File: config.mk
export PLATFORM = asap7
export DESIGN_NAME = branch_sequencer
export DESIGN_NICKNAME = d
export VERILOG_FILES = /design/src/rtl/branch_sequencer.sv
export SDC_FILE = /design/constraint.sdc
export NUM_CORES = 1
export LEC_CHECK = 0
export BUFFER_PORTS_ARGS = -buffer_cell BUFx2_ASAP7_75t_R
export CAP_MARGIN = 40
export CORE_MARGIN = 1.5
export CORE_UTILIZATION = 40
export CORNER = TC
export CTS_CLUSTER_DIAMETER = 15
export DETAILED_ROUTE_END_ITERATION = 6
export GPL_TIMING_DRIVEN = 0
export PLACE_DENSITY = 0.66
export SLEW_MARGIN = 20
export SYNTH_ARGS = -nofsm -noshare
export SYNTH_HDL_FRONTEND = slang
export SYNTH_SLANG_ARGS = --single-unit
export TNS_END_PERCENT = 10
File: constraint.sdc
# times in ps, capacitances in fF
create_clock -name clk_2 -period 583 [get_ports clk_2]
set_clock_uncertainty 20 [all_clocks]
set_input_delay 0 -clock clk_2 [delete_from_list [all_inputs] [get_ports clk_2]]
set_output_delay 0 -clock clk_2 [all_outputs]
set_load 0.5 [all_outputs]
File: src/rtl/branch_sequencer.sv
// Branch/vector sequencer for the MOSby 6502 core: branch condition test, relative PCL
// computation with page-cross fix-up, and reset/NMI/IRQ vector fetch sequencing.
// Optional build macro: BRANCH_BRA_EN (branch_op 8 = BRA, always taken).
module branch_sequencer #(
  parameter int                ADDR_W  = 16,
  parameter int                C_BIT   = 7,
  parameter int                Z_BIT   = 6,
  parameter int                V_BIT   = 2,
  parameter int                N_BIT   = 0,
  parameter int                I_BIT   = 5,
  parameter logic [ADDR_W-1:0] RST_VEC = 16'hFFFC,
  parameter logic [ADDR_W-1:0] NMI_VEC = 16'hFFFA,
  parameter logic [ADDR_W-1:0] IRQ_VEC = 16'hFFFE
) (
  input  logic              clk_2,
  input  logic              rst,
  input  logic              branch_con,
  input  logic              branch_uncon,
  input  logic [3:0]        branch_op,
  input  logic [7:0]        status,
  input  logic [7:0]        pcl,
  input  logic [7:0]        offset,
  input  logic              nmi_req,
  input  logic              irq_req,
  input  logic              instr_boundary,
  output logic              branch,
  output logic              lower_byte,
  output logic              normal,
  output logic [ADDR_W-1:0] vec_addr,
  output logic [7:0]        pcl_new,
  output logic              pch_inc,
  output logic              pch_dec,
  output logic              busy
);

  typedef enum logic [1:0] {
    VEC_LO = 2'd0,
    VEC_HI = 2'd1,
    IDLE   = 2'd2,
    BR_FIX = 2'd3
  } state_t;

  state_t            state;
  state_t            state_nx;
  logic              nmi_prev;
  logic              nmi_pend;
  logic              nmi_pend_nx;
  logic              nmi_edge;
  logic              branch_nx;
  logic              lower_byte_nx;
  logic              normal_nx;
  logic [ADDR_W-1:0] vec_addr_nx;
  logic [7:0]        pcl_new_nx;
  logic              pch_inc_nx;
  logic              pch_dec_nx;
  logic              busy_nx;
  logic              taken;
  logic [8:0]        sum;
  logic              cross_inc;
  logic              cross_dec;

  function automatic logic cond_true(input logic [3:0] op, input logic [7:0] st);
    logic res;
    case (op)
      4'd0:    res = ~st[C_BIT];
      4'd1:    res = st[C_BIT];
      4'd2:    res = st[Z_BIT];
      4'd3:    res = st[N_BIT];
      4'd4:    res = ~st[Z_BIT];
      4'd5:    res = ~st[N_BIT];
      4'd6:    res = ~st[V_BIT];
      4'd7:    res = st[V_BIT];
`ifdef BRANCH_BRA_EN
      4'd8:    res = 1'b1;
`else
      4'd8:    res = 1'b0;
`endif
      default: res = 1'b0;
    endcase
    return res;
  endfunction

  assign taken    = cond_true(branch_op, status);
  assign sum      = {1'b0, pcl} + {1'b0, offset};
  // Carry disagreeing with the displacement sign means the target left the current page.
  assign cross_inc = sum[8] & ~offset[7];
  assign cross_dec = ~sum[8] & offset[7];
  assign nmi_edge  = nmi_req & ~nmi_prev;

  // Next-state and next-output decode.
  always_comb begin
    state_nx      = state;
    branch_nx     = 1'b0;
    lower_byte_nx = 1'b0;
    normal_nx     = normal;
    vec_addr_nx   = vec_addr;
    pcl_new_nx    = pcl_new;
    pch_inc_nx    = 1'b0;
    pch_dec_nx    = 1'b0;
    busy_nx       = 1'b0;
    nmi_pend_nx   = nmi_pend | nmi_edge;
    case (state)
      VEC_LO: begin
        state_nx    = VEC_HI;
        branch_nx   = 1'b1;
        vec_addr_nx = vec_addr + {{(ADDR_W-1){1'b0}}, 1'b1};
        busy_nx     = 1'b1;
      end
      VEC_HI: begin
        state_nx  = IDLE;
        normal_nx = 1'b1;
      end
      IDLE: begin
        if (branch_uncon) begin
          branch_nx = 1'b1;
        end else if (branch_con) begin
          if (taken) begin
            branch_nx  = 1'b1;
            pcl_new_nx = sum[7:0];
            if (cross_inc || cross_dec) begin
              state_nx   = BR_FIX;
              busy_nx    = 1'b1;
              pch_inc_nx = cross_inc;
              pch_dec_nx = cross_dec;
            end else begin
              state_nx = IDLE;
            end
          end else begin
            branch_nx = 1'b0;
          end
        end else if (instr_boundary && nmi_pend) begin
          state_nx      = VEC_LO;
          vec_addr_nx   = NMI_VEC;
          lower_byte_nx = 1'b1;
          busy_nx       = 1'b1;
          nmi_pend_nx   = nmi_edge;
        end else if (instr_boundary && irq_req && !status[I_BIT]) begin
          state_nx      = VEC_LO;
          vec_addr_nx   = IRQ_VEC;
          lower_byte_nx = 1'b1;
          busy_nx       = 1'b1;
        end else begin
          state_nx = IDLE;
        end
      end
      BR_FIX: begin
        state_nx = IDLE;
      end
      default: begin
        state_nx      = VEC_LO;
        vec_addr_nx   = RST_VEC;
        lower_byte_nx = 1'b1;
        busy_nx       = 1'b1;
      end
    endcase
  end

  // State and registered outputs.
  always_ff @(posedge clk_2 or negedge rst) begin
    if (!rst) begin
      state      <= VEC_LO;
      nmi_prev   <= 1'b0;
      nmi_pend   <= 1'b0;
      branch     <= 1'b0;
      lower_byte <= 1'b1;
      normal     <= 1'b0;
      vec_addr   <= RST_VEC;
      pcl_new    <= 8'h00;
      pch_inc    <= 1'b0;
      pch_dec    <= 1'b0;
      busy       <= 1'b1;
    end else begin
      state      <= state_nx;
      nmi_prev   <= nmi_req;
      nmi_pend   <= nmi_pend_nx;
      branch     <= branch_nx;
      lower_byte <= lower_byte_nx;
      normal     <= normal_nx;
      vec_addr   <= vec_addr_nx;
      pcl_new    <= pcl_new_nx;
      pch_inc    <= pch_inc_nx;
      pch_dec    <= pch_dec_nx;
      busy       <= busy_nx;
    end
  end

endmodule
==> results.py, run 1 <==
metrics = {
    "logic_synthesis": {
        "yosysUniqueCellTypes": 37,
        "synth_simple_gate_area_share_pct": 21.26,
        "synthFlopType": "DFFASRHQNx1",
        "ys_seq_area_share_pct": 39.39,
        "synth_xor_area_share_pct": 8.333,
        "ys_ff_latch": 34,
        "synth_top_area_share_pct": 39.39,
        "netlist_area_um2": 32.72,
        "synth_top_area_cell": "DFFASRHQNx1",
        "async_flop_share_pct": 100.0,
        "synth_adder_area_share_pct": 1.025,
        "syn_avg_cell_area_um2": 0.1346,
        "synth_cells": 243,
        "synth_area_leaders": "DFFASRHQNx1 39%, INVx1 6.4%, XNOR2x2 6.4%",
        "ys_warn_count": 1,
        "synth_compound_area_share_pct": 21.03,
        "synth_comb_area_leader": "simple AND/OR/NAND/NOR gates",
    },
    "floorplanning": {
        "die_x_um": 12.04,
        "die_h_um": 12.04,
        "start_util_pct": 40.72,
        "core_um2": 80.35,
        "row_count": 33,
        "io_pins": 65,
        "die_area_um2": 145.0,
    },
    "setup_path": {
        "worstSetupEndpointType": "register",
        "worstSetupPathType": "register to register",
        "r2r_cells": 8,
        "r2r_start": "state[0]$_DFFE_PN0P_",
        "cp.required_ps": 611,
        "r2r-end": "vec_addr[11]$_DFFE_PN1P_",
        "cp_max_fo": 10,
        "critical_path_arrival_ps": 388,
        "cp-start-kind": "register",
        "ff2ff_setup_slack_ps": 223,
    },
    "placement": {
        "place_congestion": 0.4921,
        "portBuffers": 60,
        "dp_hpwl_um": 496.8,
    },
    "hold_path": {
        "min_path_type": "input port to register",
        "hold_end": "pcl_new[6]$_DFFE_PN0P_",
        "min_from": "offset[6]",
        "holdPathStages": 4,
    },
    "global_route": {
        "grt_max_degree": 34,
        "grt_pass1_vias": 2567,
        "grt_util_all_layers_pct": 5.670,
        "grt-ovfl-total": 0,
        "grt_pass1_wl_um": 1110,
    },
    "timing": {
        "setup_viol": 0,
        "fmax_ghz": 2.774,
        "period_share_pct": 61.83,
        "rsz0062_at_grt": "false",
        "drv_slew": 0,
        "worst_slew_pin_slew_ps": 172.8,
        "finalCriticalPeriod_ps": 360.5,
        "maxSlewHeadroom_pct": 45.99,
        "finalHoldViolations": 0,
        "setup_tns_ps": 0,
    },
    "drt": {
        "drt_wl_total_um": 650,
        "num_vias": 2593,
        "ant_nets": 0,
        "viasPerCell": 5.625,
        "drt-wirelength-per-cell_um": 1.410,
        "dr.pass1.iters": 3,
        "drtIter0Drc": 60,
        "drc_errors": 0,
    },
    "outcome": {
        "outcome": "finished clean",
    },
    "job": {
        "max_cap_violations": 0,
    },
    "layout": {
        "diodes": 0,
        "nets": 430,
        "drive_gt1_share_pct": 48.61,
        "n_fill_cell": 460,
        "area_delta_synth_final_pct": 37.74,
    },
    "cts": {
        "tritoncts": "done",
        "cts.sinks": 34,
        "cts_hold_buf": 51,
        "htreeDepth": 2,
        "clockBufferDepth": 2,
        "clk_pin_slew_ps": 31,
        "post_cts_resize_count": 0,
        "root_buffer": "BUFx2",
        "clkLatencyLatePin_ps": 52,
        "cts_setup_buffers": 0,
        "cts_buffers": 5,
    },
    "power_and_ir_drop": {
        "total_power_mw": 0.3560,
        "p_leak_nw": 33.19,
        "ir_drop_uv": 1716,
        "power_density_mw_per_mm2": 7899,
    },
}
[report_power, final]
group / internal, mW / leakage, nW / switching, mW
registers: 0.106 / 6.36 / 0.0260
clock network: 0.0259 / 1.06 / 0.0230
logic: 0.101 / 25.8 / 0.0739
total: 0.233 / 33.2 / 0.123
[placed cells by master, fill, tap and decap left out, types with 3 or more instances in the layout]
cell type,n
AND2x2,10
NOR2x1,6
XNOR2x2,13
OR3x1,18
OA21x2,11
AO21x2,4
AO21x1,15
OA211x2,4
BUFx2,118
BUFx8,3
XOR2x2,4
AOI211x1,3
OR5x1,4
OAI21x1,11
OR4x1,3
AND3x1,4
INVx1,48
TIEHIx1,34
OR2x2,12
DFFASRHQNx1,34
NAND2x1,12
BUFx3,3
[sequential cells by signal (all words and copies together) (netlist names)]
| name | cells |
|---|---|
| pch_inc | 1 |
| state | 2 |
| pcl_new | 8 |
| busy | 1 |
| nmi_pend | 1 |
| nmi_prev | 1 |
| branch | 1 |
| vec_addr | 16 |
| lower_byte | 1 |
| normal | 1 |
| pch_dec | 1 |
[worst max path at each step]
stage | from | endpoint | cells after the start
after floorplan | state[0]$_DFFE_PN0P_ | vec_addr[12]$_DFFE_PN1P_ | 8
after global placement | state[0]$_DFFE_PN0P_ | vec_addr[11]$_DFFE_PN1P_ | 8
after detailed placement | state[0]$_DFFE_PN0P_ | vec_addr[11]$_DFFE_PN1P_ | 8
after CTS | state[0]$_DFFE_PN0P_ | vec_addr[11]$_DFFE_PN1P_ | 8
after global routing | state[0]$_DFFE_PN0P_ | vec_addr[11]$_DFFE_PN1P_ | 8
final | state[0]$_DFFE_PN0P_ | vec_addr[11]$_DFFE_PN1P_ | 8
[critical path, stage by stage (launching register included)]
cell         delay [ps]
DFFASRHQNx1          90
INVx4                18
OR4x1                43
OA22x2               31
BUFx6f               21
OR4x2                50
BUFx6f               27
OR3x1                30
AO21x2               24
[through the flow]
stage	setup slack [ps]	utilization [%]	instance area, µm²	instances	hold WS [ps]
5_1_grt	214.1	56.09	45.07	461	0.4685
6_report	222.5	56.09	45.07	461	3.277
3_3_place_gp	230.1	50.35	40.46	402	-13.40
2_1_floorplan	247.9	-	34.16	276	-46.67
4_1_cts	225.1	56.09	45.07	461	2.222
3_5_place_dp	229.7	50.35	40.46	402	-13.04
[per-layer routing]
layer | share of wire, % | wire, µm | track usage (%) | vias up
M1 | - | - | - | 1067
M3 | 51 | 331 | 12.12 | 110
M2 | 37 | 241 | 11.09 | 1388
M6 | 0 | 0 | 0 | 0
M7 | 0 | 0 | 0 | -
M4 | 7.7 | 50 | 2.162 | 28
M5 | 4.2 | 27 | 2.116 | 0
[synth_stat cells, types with 2 or more instances]
cell	count
INVx1	48
DFFASRHQNx1	34
OR3x1	18
AO21x1	15
XNOR2x2	13
NAND2x1	12
OR2x2	12
OA21x2	11
OAI21x1	11
AND2x2	10
NOR2x1	6
AND3x1	4
AO21x2	4
OA211x2	4
OR5x1	4
XOR2x2	4
AOI211x1	3
BUFx3	3
OR4x1	3
AND4x1	2
AO31x2	2
AO32x1	2
BUFx2	2
BUFx6f	2
NOR3x1	2
[logic make-up (layout without fill, tap and decap cells)]
| kind of cell | count (synthesis) | after routing |
|---|---|---|
| AOI/OAI and AO/OA | 58 | 58 |
| xor gates and xnor gates | 17 | 17 |
| adders and majority gates | 2 | 2 |
| buffers and inverters | 56 | 175 |
| DFF | 34 | 34 |
| other | 1 | 34 |
| and+or+nand+nor | 75 | 75 |
[cell type report]
cell class	instances	area, µm²	share of cell area [%]
multi-input cells	152	16.90	37.50
flip-flops and latches	34	12.89	28.60
repair buffers	111	8.092	17.96
inverters	49	2.187	4.853
well taps	66	1.925	4.270
tie cells	34	1.487	3.300
clock buffers	8	0.8894	1.973
plain buffers	7	0.6998	1.553
Note: power is estimated with default switching activity, not from simulation.
==> run 2, diff against run 1 <==
PLACE_DENSITY = 0.68   (was 0.66)
clock period = 290 ps   (was 583 ps; I/O delays follow)
==> results.py, run 2 (synthesis results as in run 1) <==
metrics = {
    "outcome": {
        "outcome": "finished, violations left",
        "violations": "setup timing",
    },
    "drt": {
        "viasPerCell": 5.572,
        "ant_nets": 0,
        "num_vias": 2580,
        "drt-wirelength-per-cell_um": 1.417,
        "drt_wl_total_um": 656,
        "dr.pass1.iters": 4,
        "drc_errors": 0,
        "drtIter0Drc": 71,
    },
    "power_and_ir_drop": {
        "power_frac_comb_pct": 51.6,
        "power_density_mw_per_mm2": 15140,
        "p_clk_share_pct": 9.8,
        "ir_drop_uv": 3142,
        "power_switching_mw": 0.2439,
        "switching_share_pct": 35.66,
        "seq_power_share_pct": 38.6,
        "p_leak_nw": 33.64,
        "internal-power_mw": 0.4400,
    },
    "hold_path": {
        "min_path_type": "input port to register",
        "holdPathStages": 5,
        "hold_end": "vec_addr[4]$_DFFE_PN1P_",
        "min_from": "irq_req",
    },
    "layout": {
        "nets": 433,
        "final_cell_mix": "119 x BUFx2, 48 x INVx1, 34 x DFFASRHQNx1, 34 x TIEHIx1, 18 x OR3x1",
        "reg_top3": "vec_addr (16), pcl_new (8), state (2)",
        "area_delta_synth_final_pct": 38.05,
        "diodes": 0,
        "drive_gt1_share_pct": 48.87,
        "largest-register": "vec_addr",
        "layout.cells.most_common": "BUFx2",
        "largest_reg_flops": 16,
    },
    "timing": {
        "period_share_pct": 108.1,
        "worst_slew_pin_slew_ps": 154.3,
        "setup_viol": 12,
        "drv_slew": 0,
        "maxSlewHeadroom_pct": 51.78,
        "setup_ws_ps": -23.40,
        "holdWs_ps": 3.323,
        "finalCriticalPeriod_ps": 313.4,
        "rsz0062_at_grt": "true",
        "finalHoldViolations": 0,
        "fmax_ghz": 3.191,
    },
    "global_route": {
        "grt_util_all_layers_pct": 5.793,
        "grt_pass1_wl_um": 1138,
        "grt-ovfl-total": 0,
        "grt_pass1_vias": 2575,
        "grt_max_degree": 32,
    },
    "setup_path": {
        "cp.required_ps": 317,
        "crit_slowest_cell": "DFFASRHQNx1",
        "cp_max_fo": 5,
        "worstSetupEndpointType": "register",
        "max_stage_delay_ps": 75,
        "path_cells": "INVx4 -> OR4x1 -> OA22x2 -> OR4x2 -> BUFx6f -> OR3x1 -> AO21x2",
        "r2r-end": "vec_addr[11]$_DFFE_PN1P_",
        "critical_path_arrival_ps": 340,
        "r2r_cells": 7,
        "ff2ff_setup_slack_ps": -23,
        "r2r_start": "state[0]$_DFFE_PN0P_",
        "worstSetupPathType": "register to register",
        "cp-start-kind": "register",
    },
    "floorplanning": {
        "core_um2": 80.35,
        "die_area_um2": 145.0,
        "io_pins": 65,
        "die_x_um": 12.04,
        "start_util_pct": 40.72,
        "die_h_um": 12.04,
        "row_count": 33,
    },
    "job": {
        "max_cap_violations": 0,
    },
    "placement": {
        "dp_hpwl_um": 484.3,
        "portBuffers": 60,
        "place_congestion": 0.5020,
        "dp_slack_ps": -62.17,
    },
    "cts": {
        "tritoncts": "done",
        "clk_pin_slew_ps": 30,
        "root_buffer": "BUFx2",
        "clkLatencyLatePin_ps": 51,
        "clockBufferDepth": 2,
        "cts.sinks": 34,
        "htreeDepth": 2,
        "cts_buffers": 5,
    },
}
run 2: what timing repair did:
action	CTS	global route
setup buffers	4	0
resized for setup	7	0
pin swaps	5	4
endpoints found under the setup margin	23	14
endpoints found under the hold margin	53	0
hold buffers	50	0
cloned	1	0
run 2: layout make-up:
| cell class | count | area, µm² |
|---|---|---|
| Buffer | 6 | 0.7873 |
| Clock buffer | 7 | 0.5103 |
| Fill cell | 444 | 35.18 |
| Inverter | 49 | 2.187 |
| Multi-Input combinational cell | 152 | 16.90 |
| Sequential cell | 34 | 12.89 |
| Tap cell | 66 | 1.925 |
| Tie cell | 34 | 1.487 |
| Timing Repair Buffer | 115 | 8.486 |
run 2: layer usage:
layer / vias up / GRT usage (%) / wire length [µm]
M6: 0 / 0 / 0
M5: 0 / 2.255 / 29
M1: 1072 / - / -
M4: 33 / 2.135 / 54
M3: 127 / 12.10 / 326
M7: - / 0 / 0
M2: 1348 / 11.65 / 245
run 2: per-stage QoR:
step                      std cells  total power, mW  setup TNS, ps  area (µm²)  utilization (%)
after floorplan                 276           0.5096         -400.4       34.16                -
after global placement          402           0.6003         -713.6       40.46            50.35
after detailed placement        402           0.6044         -704.8       40.46            50.35
after CTS                       463           0.6894         -230.4       45.17            56.21
after global routing            463           0.7155         -233.2       45.17            56.21
final                           463           0.6838         -183.5       45.17            56.21
run 2: worst max-delay path, delay by kind of cell (launching register included):
kind / cells / cell delay, ps
AOI/OAI and AO/OA: 2 / 59
DFF: 1 / 75
and+or+nand+nor: 3 / 120
buffers and inverters: 2 / 35
run 2: power groups by stage:
stage	sequential [mW]	clock, mW	combinational [mW]
floorplan	0.264	0	0.246
global placement	0.270	0	0.330
detailed placement	0.271	0	0.334
CTS	0.264	0.0690	0.356
global route	0.269	0.0726	0.374
finish	0.264	0.0671	0.353
run 2: worst max-delay path by stage:
stage	endpoint	cells past startpoint	startpoint	slack (ps)
3_3_place_gp	vec_addr[12]$_DFFE_PN1P_	8	state[0]$_DFFE_PN0P_	-62
2_1_floorplan	vec_addr[12]$_DFFE_PN1P_	8	state[0]$_DFFE_PN0P_	-45
5_1_grt	vec_addr[12]$_DFFE_PN1P_	7	state[0]$_DFFE_PN0P_	-27
3_5_place_dp	vec_addr[11]$_DFFE_PN1P_	8	state[0]$_DFFE_PN0P_	-62
6_report	vec_addr[11]$_DFFE_PN1P_	7	state[0]$_DFFE_PN0P_	-23
4_1_cts	vec_addr[12]$_DFFE_PN1P_	7	state[0]$_DFFE_PN0P_	-29
